<file path="config.mk">
export PLATFORM = asap7
export DESIGN_NAME = mult_requester
export DESIGN_NICKNAME = d
export VERILOG_FILES = /design/src/rtl/mult_requester.sv
export SDC_FILE = /design/constraint.sdc
export NUM_CORES = 1
export LEC_CHECK = 0
export BUFFER_PORTS_ARGS = -buffer_cell BUFx2_ASAP7_75t_R
export CAP_MARGIN = 20
export CORE_MARGIN = 1.2
export CORE_UTILIZATION = 40
export CORNER = TC
export CTS_CLUSTER_DIAMETER = 5
export DETAILED_ROUTE_END_ITERATION = 8
export GPL_ROUTABILITY_DRIVEN = 0
export PLACE_DENSITY_LB_ADDON = 0.12
export SYNTH_ARGS = -nofsm -noshare
export SYNTH_HDL_FRONTEND = slang
export SYNTH_SLANG_ARGS = --single-unit
export TNS_END_PERCENT = 30
</file>
<file path="constraint.sdc">
# times in ps, capacitances in fF
create_clock -name Clock -period 1130 [get_ports Clock]
set_clock_uncertainty 10 [all_clocks]
set_input_delay 339 -clock Clock [delete_from_list [all_inputs] [get_ports Clock]]
set_output_delay 339 -clock Clock [all_outputs]
set_load 2 [all_outputs]
</file>
<file path="src/rtl/mult_requester.sv">
// Purpose : initiator side of the shift-add multiplier handshake; takes an
//           operand pair from upstream, starts the core, collects the product
//           and hands it downstream, with a watchdog against a hung core.
// Latency : accept at cycle 0 -> mul_valid_data at 1; done first seen at k ->
//           mul_ack at k+1, res_valid at k+2. Watchdog fires after TIMEOUT
//           cycles in WAIT.
// Backpres: in_ready only in IDLE; the result is held in OUT until res_ready,
//           so a stalled consumer stalls new operand acceptance.
//
// Ports:
//   Clock, Reset           rising-edge clock, async active-high reset
//   in_valid/in_ready      upstream operand handshake, operands in_a/in_b
//   mul_a/mul_b            registered operands presented to the core
//   mul_valid_data         one-cycle start pulse to the core
//   mul_done/mul_product   core completion level and its product
//   mul_ack                one-cycle result-read acknowledge to the core
//   res_valid/res_ready    downstream result handshake
//   res_product            captured product (zero on timeout)
//   res_timeout            qualifies res_valid: the core never answered
//   op_count               completed operations, timeouts included, wraps

module mult_requester #(
    parameter int WIDTH   = 32,
    parameter int TIMEOUT = 40   // must be >= 2
) (
    input  logic                 Clock,
    input  logic                 Reset,
    input  logic                 in_valid,
    output logic                 in_ready,
    input  logic [WIDTH-1:0]     in_a,
    input  logic [WIDTH-1:0]     in_b,
    output logic [WIDTH-1:0]     mul_a,
    output logic [WIDTH-1:0]     mul_b,
    output logic                 mul_valid_data,
    input  logic                 mul_done,
    input  logic [2*WIDTH-1:0]   mul_product,
    output logic                 mul_ack,
    output logic                 res_valid,
    input  logic                 res_ready,
    output logic [2*WIDTH-1:0]   res_product,
    output logic                 res_timeout,
    output logic [15:0]          op_count
);

    // Timer must be able to hold TIMEOUT itself so it can saturate there.
    localparam int TW = $clog2(TIMEOUT + 1);
    localparam logic [TW-1:0] TIMER_MAX  = TW'(TIMEOUT);
    localparam logic [TW-1:0] TIMER_LAST = TW'(TIMEOUT - 1);

    typedef enum logic [2:0] {
        S_IDLE,
        S_ISSUE,
        S_WAIT,
        S_ACK,
        S_OUT
    } state_t;

    state_t               state_q, state_d;
    logic [TW-1:0]        timer_q, timer_d;
    logic [WIDTH-1:0]     a_q, a_d;
    logic [WIDTH-1:0]     b_q, b_d;
    logic [2*WIDTH-1:0]   prod_q, prod_d;
    logic                 to_q, to_d;
    logic [15:0]          cnt_q, cnt_d;

    // ------------------------------------------------------------------
    // State and datapath registers
    // ------------------------------------------------------------------
    always_ff @(posedge Clock or posedge Reset) begin
        if (Reset) begin
            state_q <= S_IDLE;
            timer_q <= '0;
            a_q     <= '0;
            b_q     <= '0;
            prod_q  <= '0;
            to_q    <= 1'b0;
            cnt_q   <= '0;
        end else begin
            state_q <= state_d;
            timer_q <= timer_d;
            a_q     <= a_d;
            b_q     <= b_d;
            prod_q  <= prod_d;
            to_q    <= to_d;
            cnt_q   <= cnt_d;
        end
    end

    // ------------------------------------------------------------------
    // Next-state and datapath update
    // ------------------------------------------------------------------
    always_comb begin
        state_d = state_q;
        timer_d = timer_q;
        a_d     = a_q;
        b_d     = b_q;
        prod_d  = prod_q;
        to_d    = to_q;
        cnt_d   = cnt_q;

        case (state_q)
            S_IDLE: begin
                // Operands stay latched here until the next accept.
                if (in_valid) begin
                    a_d     = in_a;
                    b_d     = in_b;
                    state_d = S_ISSUE;
                end
            end

            S_ISSUE: begin
                timer_d = '0;
                state_d = S_WAIT;
            end

            S_WAIT: begin
                if (timer_q != TIMER_MAX) begin
                    timer_d = timer_q + TW'(1);
                end
                // A done arriving on the last allowed cycle still counts:
                // it is tested before the expiry.
                if (mul_done) begin
                    prod_d  = mul_product;
                    to_d    = 1'b0;
                    state_d = S_ACK;
                end else if (timer_q == TIMER_LAST) begin
                    prod_d  = '0;
                    to_d    = 1'b1;
                    state_d = S_ACK;
                end
            end

            // The ack is sent on timeouts too, so a core that finishes late
            // is still pushed back toward its idle state.
            S_ACK: begin
                state_d = S_OUT;
            end

            S_OUT: begin
                if (res_ready) begin
                    cnt_d   = cnt_q + 16'd1;
                    state_d = S_IDLE;
                end
            end

            default: begin
                state_d = S_IDLE;
            end
        endcase
    end

    // ------------------------------------------------------------------
    // Outputs: registers or pure state decodes, no input-to-output paths
    // ------------------------------------------------------------------
    assign in_ready       = (state_q == S_IDLE);
    assign mul_valid_data = (state_q == S_ISSUE);
    assign mul_ack        = (state_q == S_ACK);
    assign res_valid      = (state_q == S_OUT);
    assign mul_a          = a_q;
    assign mul_b          = b_q;
    assign res_product    = prod_q;
    assign res_timeout    = to_q;
    assign op_count       = cnt_q;

endmodule

</file>
After elaboration in Yosys (flattened, before gate mapping)

Index checks and enable logic that the tools add are counted.

Bits in registers: 154
Output and inout bits: 149

Add/subtract/negate cells: 2
Eq/ne operators: 10
Muxes and demuxes: 11
Reduce and logical (&&, ||, !) cells: 8

Operators with widths:

| kind                                                                     | count |
|---|---|
| 64-bit two-way mux                                                       | 2 |
| 16-bit by 1-bit adder with 16-bit output (second input constant)         | 1 |
| 3-bit one-hot mux with 5 select lines                                    | 1 |
| 3-bit two-way mux                                                        | 4 |
| 6-bit one-hot mux with 2 select lines                                    | 1 |
| 2-bit AND reduction                                                      | 4 |
| 6-bit by 1-bit adder with 6-bit output (second input constant)           | 1 |
| 3-bit by 2-bit equality test with 1-bit output (second input constant)   | 2 |
| 6-bit equality test (second input constant)                              | 1 |
| 6-bit two-way mux                                                        | 1 |
| 6-bit inequality test (second input constant)                            | 1 |
| 2-bit inequality test (second input constant)                            | 2 |
| 2-bit nonzero test                                                       | 2 |
| 3-bit by 1-bit equality test with 1-bit output (second input constant)   | 1 |
| 3-bit equality test (second input constant)                              | 1 |
| 3-bit logical NOT                                                        | 1 |
| 3-bit inequality test (second input constant)                            | 1 |
| 3-bit AND reduction                                                      | 1 |
| 1-bit two-way mux                                                        | 2 |
| 2-bit by 1-bit inequality test with 1-bit output (second input constant) | 1 |

Depth between registers and ports, before layout

Gate-level depths: netlist of the first run.

Depth after elaboration: 4
Gate-level depth with buffers: 8
Mapped depth without buffers: 5

Worst setup path after synthesis of the first run

OpenSTA, ideal clock, no wires.

Path type: input port to flip-flop
Start point: in res_ready
End point: reg cnt_q[14], in the netlist op_count[14]
Setup time: 26.4 ps
Arrival: 511.5 ps
Required time: 1,093.6 ps
Setup slack: 582.1 ps
Stages: 5
Path buffers: 0
Cell sequence: INVx1 > OR4x2 > OR3x2 > OR5x1 > XNOR2x1

Longest elaborated chain between the ends: 1

RTL lines:

| item                          | line | source |
|---|---|---|
| start: declaration            | 39   | `input logic res_ready,` |
| 2-bit AND reduction (no line) | n/a  |  |
| end signal: assignment        | 85   | `cnt_q <= cnt_d;` |
| end: declaration              | 64   | `logic [15:0] cnt_q, cnt_d;` |

No other way between the ends.
A chain may end at the register's enable or synchronous reset.

Final worst setup path of the first run

Start point: reg state_q[2]
End point: out in_ready

Longest elaborated chain between the ends: 1

RTL lines:

| item                     | line | source |
|---|---|---|
| start: declaration       | 58   | `state_t state_q, state_d;` |
| start signal: assignment | 79   | `state_q <= state_d;` |
| 3-bit logical NOT        | 155  | `assign in_ready = (state_q == S_IDLE);` |
| end: declaration         | 29   | `output logic in_ready,` |

No other way between the ends.

==> run_results.csv, run 1 <==
group,metric,value,unit
synth,ys_seq_elements,154,
route,routed_wl,2.382,mm
final_layout,syn_to_final_growth,34.76,%
power,power.switching,0.2873,mW
synth,synth.top_cells.by_count,"INVx1 (156), DFFASRHQNx1 (154), AO21x1 (69)",
synth,synthTopCellsByArea,"DFFASRHQNx1 (61%), AO32x1 (7.9%), INVx1 (7.1%)",
setup_path,reg2reg_from,"state_q[2]",
synth,yosysTopAreaCellShare,0.6055,
power,power,0.7978,mW
synth,synth_ff_type,"DFFASRHQNx1",
setup_path,required,781,ps
timing,slew_headroom,0.2884,
power,pwr-share-clk,0.183,
min_path,hold_path.startpoint,"res_timeout",
synth,synth-async-reset-ratio,1.000,
synth,avgSynthCellArea,0.1548,sq um
min_path,hp-class,"register to register",
synth,synth_most_common_cell,"INVx1",
grt,grt_overflow,0,
setup_path,rr_endpoint,"res_product[23]",
final_layout,layout-drive-gt1-share,0.3892,
route,antenna_left,0,
route,routed-wl-m4,306,um
setup_path,crit_path_end_kind,"output port",
min_path,min_path_cells,1,
timing,rsz0062_at_grt,"no",
power,swShare,0.3601,
placement,io_buffer_count,281,
clock_network,cts_tree,"built",
synth,synthAdderAreaFrac,0,
die,fp.dieW,17.93,um
clock_network,cts_buffer_depth,2,
setup_path,path_max_fanout,66,
grt,grt_max_degree,86,
power,peakVddDrop,1909,uV
power,p_seq_frac,0.360,
setup_path,crit_buf_inv,2,
grt,grt.total_usage,0.08755,
outcome,status,"complete, no violations",
setup_path,path_cells,"AND3x1 > BUFx3 > BUFx2",
clock_network,cts_setup_buffers,0,
grt,grt_pass1_vias,6778,
setup_path,start_kind,"register",
synth,yosys.area.top_type,"DFFASRHQNx1",
die,ios,282,
clock_network,clk_latency,84,ps
route,drc,0,
clock_network,cts.sinks,154,
route,wirelength_m2,867,um
timing,max_freq,1412,MHz
die,fp-row-count,56,
die,start_util,0.4129,
setup_path,criticalPathCategory,"register to output port",
synth,synth_xor_area_frac,0.02193,
timing,setup_tns,0,ps
clock_network,clock_tree.root_cell,"BUFx4",
clock_network,cts-resized-gates,0,
clock_network,cts_hold_buf,0,
route,top_layer,"M5",
synth,yosysSeqAreaShare,0.6055,
power,power_density,6140,mW/mm^2
job,cap_violations,0,
timing,worstMarginPinSlew,227.7,ps
route,drt_first_pass_iters,4,
clock_network,cts_made_buffers,17,
grt,grt_pass1_wl,3.612,mm
synth,yosysWarnings,1,
die,core-area,233.5,sq um
die,die_y,17.93,um
synth,synth-compound-area-share,0.2249,
clock_network,clk_pin_slew_worst_paths,18,ps
min_path,hold_end,"res_timeout",
die,die-area,321.3,sq um
power,leakagePower,81.53,nW
power,intPower,0.5104,mW
final_layout,nFillCells,1293,
route,vias,7464,
timing,post-route-period-util,0.6267,
route,m3_length,1.004,mm
route,drtIter0Drc,263,
timing,finalHoldViolations,0,
timing,setup_viol,0,
final_layout,fin_nets,1171,
final_layout,final-seq-area,58.38,sq um
synth,synth_comb_area_leader,"compound AO/OA/AOI/OAI gates",
setup_path,cpMaxStageDelayCell,"DFFASRHQNx1",
synth,synth_cell_types,27,
placement,dp_hpwl,1.671,mm
setup_path,arrival,359,ps
route,wire_per_inst,2.048,um
timing,report.final.slew_viol_count,0,
final_layout,multiInputGateArea,27.95,sq um
final_layout,antenna_cells,0,
power,p_comb_frac,0.457,
route,viasPerCell,6.418,
setup_path,rr_worst_depth,6,
synth,synthCells,623,
setup_path,cp_slowest_stage_delay,84,ps
synth,synthesis.area,96.42,sq um
synth,synth-simple-area-share,0.04310,
timing,min_period,708.2,ps
setup_path,critPathTopFamily,"buffers and inverters",
clock_network,h-tree-depth,4,
setup_path,rrSetupSlack,734,ps
routing by layer:
layer | vias to the layer above | GRT usage
M1 | 2736 | -
M2 | 3996 | 0.1966
M3 | 559 | 0.1515
M4 | 173 | 0.04429
M5 | 0 | 0.04547
M6 | 0 | 0
M7 | - | 0
stage by stage:
step	std cells	setup WS (ps)	util	cell area (sq um)	hold WS (ps)
floorplan	776	363.0	-	103.1	47.78
global placement	1131	471.3	0.5319	124.2	50.81
detailed placement	1131	467.7	0.5319	124.2	50.85
CTS	1163	436.6	0.5564	129.9	50.74
global route	1163	415.9	0.5564	129.9	53.39
finish	1163	421.8	0.5564	129.9	50.37
layout make-up:
class / instances / share of cell area
timing repair buffer: 287 / 0.1617
tie: 154 / 0.05184
clock buffer: 20 / 0.02940
clock inverter: 12 / 0.01470
tap: 112 / 0.02513
multi-input combinational: 268 / 0.2151
sequential: 154 / 0.4493
inverter: 156 / 0.05285
power groups by stage:
stage | registers [mW] | clock network, mW | logic (mW)
finish | 0.287 | 0.146 | 0.365
global placement | 0.291 | 0 | 0.366
global route | 0.291 | 0.152 | 0.385
detailed placement | 0.292 | 0 | 0.368
floorplan | 0.289 | 0 | 0.267
CTS | 0.288 | 0.148 | 0.369
worst reg2reg max path: stages, from the launching register on:
cell and delay [ps]:
DFFASRHQNx1 86, NAND2x1 32, NOR2x1 14, BUFx3 55, NAND2x1 37, BUFx3 65, AO32x1 76
kinds of logic after synthesis:
kind of cell              after synthesis
DFF                                   154
other                                   1
buffers and inverters                 200
and+or+nand+nor                        44
xor gates and xnor gates               13
AOI/OAI and AO/OA                     211
state kept, by name (all words and copies together), names as in the netlist:
name and count:
mul_a 32, op_count 16, res_timeout 1, mul_b 32, timer_q 6, res_product 64, state_q 3
how the worst max path moves through the flow:
| stage | start | to | slack, ps | depth (start not counted) |
|---|---|---|---|---|
| 3_3_place_gp | mul_done | res_product[21] | 471 | 5 |
| 5_1_grt | state_q[2] | in_ready | 416 | 3 |
| 2_1_floorplan | Reset | mul_a[0] | 363 | 1 |
| 4_1_cts | state_q[2] | in_ready | 437 | 3 |
| 6_report | state_q[2] | in_ready | 422 | 3 |
| 3_5_place_dp | mul_done | res_product[38] | 468 | 5 |
cells in the final DEF (no fill, tap or decap), types with 3 or more instances in the layout:
cell type	count
BUFx2	282
INVx1	155
DFFASRHQNx1	154
TIEHIx1	154
AO21x1	69
OA21x2	65
AO32x1	65
BUFx10	17
OR3x1	13
XNOR2x2	11
OAI21x1	7
AND3x1	6
BUFx3	6
INVx4	5
NAND2x1	4
AND2x2	4
OR4x1	4
OR2x2	3
NOR2x1	3
OA211x2	3
INVx5	3
Note: power is estimated with default switching activity, not from simulation.
==> run 2, diff against run 1 <==
--- a/config.mk
+++ b/config.mk
@@ -5,6 +5,7 @@
 export SDC_FILE = /design/constraint.sdc
 export NUM_CORES = 1
 export LEC_CHECK = 0
+export ABC_AREA = 1
 export BUFFER_PORTS_ARGS = -buffer_cell BUFx2_ASAP7_75t_R
 export CAP_MARGIN = 20
 export CORE_MARGIN = 1.2
==> constraint.sdc (replaced) <==
# times in ps, capacitances in fF
create_clock -name Clock -period 729 [get_ports Clock]
set_clock_uncertainty 10 [all_clocks]
set_input_delay 218.7 -clock Clock [delete_from_list [all_inputs] [get_ports Clock]]
set_output_delay 218.7 -clock Clock [all_outputs]
set_load 2 [all_outputs]
==> run 2 against run 1 <==
Clock power rose by 47%. Sequential share of layout area fell by 3.5 points. Critical endpoint is now mul_valid_data. Cell count rose by 10%. Synthesized cell count rose by 16%. Via count rose by 3.9%. Setup slack got worse by 200 ps. Combinational power rose by 50%. Sequential cell count did not move. First-iteration DRC count fell by 34%.
==> run_results.csv, run 2 <==
group,metric,value,unit
min_path,hp-class,"register to register",
setup_path,crit_path_end_kind,"output port",
power,peakVddDrop,3998,uV
clock_network,cts_hold_buf,0,
synth,ys_seq_elements,154,
placement,io_buffer_count,281,
die,die_y,18.92,um
setup_path,path_max_fanout,4,
grt,grt_overflow,0,
clock_network,cts-resized-gates,0,
synth,synthesis.area,109.2,sq um
die,ios,282,
route,routed_wl,2.527,mm
power,leakagePower,95.55,nW
route,wire_per_inst,1.976,um
synth,yosysSeqAreaShare,0.5348,
die,die-area,357.9,sq um
setup_path,required,500,ps
setup_path,arrival,275,ps
final_layout,mostFrequentLayoutCells,"BUFx2 (284), INVx1 (154), DFFASRHQNx1 (154), TIEHIx1 (154), OAI21x1 (72)",
route,drt_first_pass_iters,4,
setup_path,start_kind,"register",
clock_network,clk_pin_slew_worst_paths,18,ps
final_layout,final_util,0.5275,
timing,report.final.slew_viol_count,0,
final_layout,largest_reg_flops,64,
route,viasPerCell,6.062,
synth,synth_ff_type,"DFFASRHQNx1",
clock_network,clock_tree.root_cell,"BUFx4",
synth,synth_most_common_cell,"INVx1",
final_layout,antenna_cells,0,
route,antenna_left,0,
timing,finalHoldViolations,0,
clock_network,cts_setup_buffers,0,
timing,max_freq,1985,MHz
die,core-area,266.8,sq um
die,fp-row-count,60,
clock_network,cts_tree,"built",
grt,grt_pass1_wl,3.918,mm
final_layout,fin_nets,1279,
clock_network,cts_buffer_depth,2,
synth,yosys.area.top_type,"DFFASRHQNx1",
grt,grt_pass1_vias,7320,
clock_network,cts_made_buffers,17,
timing,setup_tns,0,ps
outcome,status,"complete, no violations",
synth,yosysTopAreaCellShare,0.5348,
timing,post-route-period-util,0.6911,
synth,synthTopCellsByArea,"DFFASRHQNx1 (53%), OAI21x1 (7.7%), INVx1 (6.2%)",
route,vias,7753,
synth,synth.top_cells.by_count,"INVx1 (155), DFFASRHQNx1 (154), OAI21x1 (72)",
timing,slew_headroom,0.1064,
power,power_density,8704,mW/mm^2
die,fp.dieW,18.92,um
route,drc,0,
synth,synth-async-reset-ratio,1.000,
final_layout,syn_to_final_growth,28.94,%
synth,avgSynthCellArea,0.1512,sq um
grt,grt.total_usage,0.08500,
timing,setup_viol,0,
clock_network,h-tree-depth,4,
synth,synth_cell_types,34,
placement,dp_hpwl,1.846,mm
route,drtIter0Drc,173,
synth,yosysWarnings,1,
clock_network,cts.sinks,154,
grt,grt_max_degree,86,
timing,worstMarginPinSlew,286.0,ps
timing,min_period,503.8,ps
final_layout,mostFrequentLayoutCell,"BUFx2",
job,cap_violations,0,
setup_path,criticalPathCategory,"register to output port",
timing,rsz0062_at_grt,"no",
die,start_util,0.4091,
final_layout,layout-drive-gt1-share,0.3348,
timing,holdWs,45.43,ps
clock_network,clk_latency,84,ps
synth,synthCells,722,
final_layout,nFillCells,1538,
## run 2: changes by cell type after synthesis, sizes merged, moves of 12 or more
| cell | change |
|---|---|
| AND3 | +62 |
| AO32 | -65 |
| NAND2 | +74 |
| NOR2 | +29 |
| OA21 | -62 |
| OAI21 | +65 |
| XNOR2 | -12 |
## run 2: final cells by class
| class | count | area [sq um] | share of cell area |
|---|---|---|---|
| tap | 120 | 3.499 | 0.02486 |
| tie | 154 | 6.736 | 0.04786 |
| multi-input combinational | 370 | 38.43 | 0.2730 |
| sequential | 154 | 58.38 | 0.4148 |
| clock inverter | 12 | 1.341 | 0.009530 |
| clock buffer | 20 | 3.587 | 0.02548 |
| inverter | 161 | 7.217 | 0.05127 |
| timing repair buffer | 288 | 21.56 | 0.1532 |
## run 2: routing by layer
layer / track usage / wire (um) / part of all wire
M2: 0.1928 / 971 / 0.38
M3: 0.1551 / 1136 / 0.45
M4: 0.03354 / 237 / 0.094
M5: 0.04144 / 181 / 0.072
M6: 0 / 0 / 0
M7: 0 / 0 / 0
## run 2: power by group
part           internal [mW]  switching, mW
clock network          0.109          0.107
logic                  0.232          0.315
registers              0.396         0.0676
total                  0.736          0.489
## run 2: cells by family (layout without fill, tap and decap cells)
group	count (synthesis)	after routing	synth area share
other	1	154	0.0004007
XOR/XNOR	10	10	0.01469
flip-flops	154	154	0.5348
AND/OR/NAND/NOR	204	204	0.1883
buffers and inverters	197	481	0.1127
AO/OA/AOI/OAI	156	156	0.1491
## run 2: final timing paths
kind	startpoint	endpoint	slack (ps)	cells after the start
worst max register to register	state_q[0]	res_product[61]	378	6
min in group asynchronous	Reset	mul_b[15]	144	2
worst max-delay path	state_q[1]	mul_valid_data	225	4
max in group asynchronous	Reset	mul_b[2]	372	3
worst min-delay path	res_product[55]	res_product[55]	45	1
worst min register to register	res_product[55]	res_product[55]	45	1
## run 2: metrics by stage
stage	setup WS, ps	area (sq um)	power [mW]	std cells
floorplan	82.28	115.9	0.8708	875
global placement	257.7	135.4	1.018	1246
detailed placement	256.1	135.4	1.021	1246
CTS	220.9	140.3	1.236	1278
global route	207.8	140.8	1.277	1279
finish	225.2	140.8	1.225	1279
## run 2: critical path, stage by stage, from the launching register on
cell         delay (ps)
DFFASRHQNx1          77
INVx2                23
OR3x1                48
INVx1                18
BUFx2                24
==> run 3, diff against run 2 <==
--- a/config.mk
+++ b/config.mk
@@ -5,7 +5,7 @@
 export SDC_FILE = /design/constraint.sdc
 export NUM_CORES = 1
 export LEC_CHECK = 0
-export ABC_AREA = 1
+export ABC_AREA = 0
 export BUFFER_PORTS_ARGS = -buffer_cell BUFx2_ASAP7_75t_R
 export CAP_MARGIN = 20
 export CORE_MARGIN = 1.2
==> constraint.sdc (replaced) <==
# times in ps, capacitances in fF
create_clock -name Clock -period 459 [get_ports Clock]
set_clock_uncertainty 10 [all_clocks]
set_input_delay 137.7 -clock Clock [delete_from_list [all_inputs] [get_ports Clock]]
set_output_delay 137.7 -clock Clock [all_outputs]
set_load 2 [all_outputs]
==> run 3 against run 2 <==
Register-to-register slack got worse by 260 ps. Cell area fell by 7.2%. Non-clock buffer count rose by 4.
==> run_results.csv, run 3 (synthesis results as in run 1) <==
group,metric,value,unit
final_layout,fin_area,130.6,sq um
timing,rsz0062_at_grt,"no",
setup_path,start_kind,"register",
grt,grt_pass1_wl,3.708,mm
clock_network,clk_pin_slew_worst_paths,17,ps
setup_path,criticalPathCategory,"register to output port",
grt,grt_max_degree,68,
placement,dp.cells,1136,
grt,grt.total_usage,0.08996,
clock_network,cts_tree,"built",
final_layout,nFillCells,1326,
timing,worstMarginPinSlew,185.5,ps
setup_path,rr_worst_depth,5,
placement,place_area,124.8,sq um
clock_network,cts-resized-gates,0,
setup_path,cp_slowest_stage_delay,79,ps
die,fp-row-count,56,
setup_path,arrival,292,ps
clock_network,cts_buffer_depth,2,
final_layout,finalNonFillerCells,1168,
clock_network,cts_hold_buf,0,
clock_network,h-tree-depth,4,
grt,grt_pass1_vias,6818,
route,vias,7516,
route,routed_wl,2.421,mm
grt,grt_util_m4,0.03956,
setup_path,reg2reg_from,"state_q[2]",
clock_network,cts_setup_buffers,0,
clock_network,cts_made_buffers,17,
route,drtIter0Drc,198,
timing,setup_viol,0,
setup_path,cpMaxStageDelayCell,"DFFASRHQNx1",
route,wire_per_inst,2.073,um
final_layout,largest_reg_flops,64,
timing,min_period,439.3,ps
grt,grt_use_m2,0.2057,
timing,setup_tns,0,ps
setup_path,rr_endpoint,"mul_a[7]",
timing,finalHoldViolations,0,
final_layout,layout-drive-gt1-share,0.3920,
min_path,hp-class,"register to register",
clock_network,clock_tree.root_cell,"BUFx4",
grt,grt_overflow,0,
final_layout,mostFrequentLayoutCells,"BUFx2 (281), INVx1 (155), DFFASRHQNx1 (154), TIEHIx1 (154), AO21x1 (69)",
power,leakagePower,82.53,nW
setup_path,path_cells,"INVx1 > OR3x1 > INVx1 > BUFx2",
power,power_density,15130,mW/mm^2
grt,gr-usage-m3,0.1559,
route,viasPerCell,6.435,
power,power,1.976,mW
final_layout,antenna_cells,0,
die,die-area,321.3,sq um
setup_path,rrSetupSlack,115,ps
setup_path,path_max_fanout,8,
setup_path,path_depth,4,
setup_path,crit_buf_inv,3,
route,drc,0,
die,ios,282,
final_layout,fin_nets,1176,
placement,io_buffer_count,281,
outcome,status,"complete, no violations",
die,core-area,233.5,sq um
die,start_util,0.4129,
grt,grt-busiest-layer,"M2",
clock_network,cts.sinks,154,
job,cap_violations,0,
timing,report.final.slew_viol_count,0,
clock_network,clk_latency,84,ps
final_layout,syn_to_final_growth,35.49,%
setup_path,crit_path_end_kind,"output port",
setup_path,critPathLaunch,"state_q[1]",
timing,max_freq,2276,MHz
setup_path,crit_end,"mul_valid_data",
die,die_y,17.93,um
placement,dp_hpwl,1.744,mm
timing,slew_headroom,0.4202,
route,antenna_left,0,
setup_path,required,311,ps
setup_path,critPathTopFamily,"flip-flops",
timing,holdWs,49.14,ps
die,fp.dieW,17.93,um
timing,post-route-period-util,0.9571,
setup_path,path_common_cell,"INVx1",
power,peakVddDrop,4744,uV
final_layout,mostFrequentLayoutCell,"BUFx2",
route,drt_first_pass_iters,4,
-- run 3: final cells by class --
| type | instances | area (sq um) | area share |
|---|---|---|---|
| clock buffers | 20 | 3.893 | 0.02980 |
| clock inverters | 12 | 1.925 | 0.01473 |
| inverters | 156 | 6.867 | 0.05257 |
| multi-input cells | 268 | 27.95 | 0.2140 |
| flip-flops and latches | 154 | 58.38 | 0.4469 |
| well taps | 112 | 3.266 | 0.02500 |
| tie cells | 154 | 6.736 | 0.05156 |
| repair buffers | 292 | 21.62 | 0.1655 |
-- run 3: worst min path at each step --
stage                              to  depth (start not counted)         from
final                     res_timeout                          1  res_timeout
after global routing         mul_a[5]                          2        Reset
after CTS                 res_timeout                          1  res_timeout
after detailed placement  res_timeout                          1  res_timeout
after global placement    res_timeout                          1  res_timeout
after floorplan           res_timeout                          1  res_timeout
-- run 3: worst reg2reg max path, delay by kind of cell, from the launching register on --
kind | cells | stage delay [ps]
buf+inv | 2 | 116
flops | 1 | 86
compound gates | 2 | 68
simple gates | 1 | 45
-- run 3: stage by stage --
| stage | setup WS (ps) | utilization |
|---|---|---|
| 2_1_floorplan | 110.9 | - |
| 3_3_place_gp | 89.86 | 0.5345 |
| 3_5_place_dp | 89.66 | 0.5345 |
| 4_1_cts | 18.09 | 0.5594 |
| 5_1_grt | 6.100 | 0.5594 |
| 6_report | 19.68 | 0.5594 |
-- run 3: routing by layer --
metal	share of wire	vias up	routed length [um]
M1	-	2747	-
M2	0.37	4045	893
M3	0.43	546	1043
M7	0	-	0
M6	0	0	0
M4	0.12	178	283
M5	0.083	0	201
-- run 3: power by group --
group | switching [mW] | internal [mW]
Combinational | 0.472 | 0.432
Clock | 0.174 | 0.191
Sequential | 0.0671 | 0.640
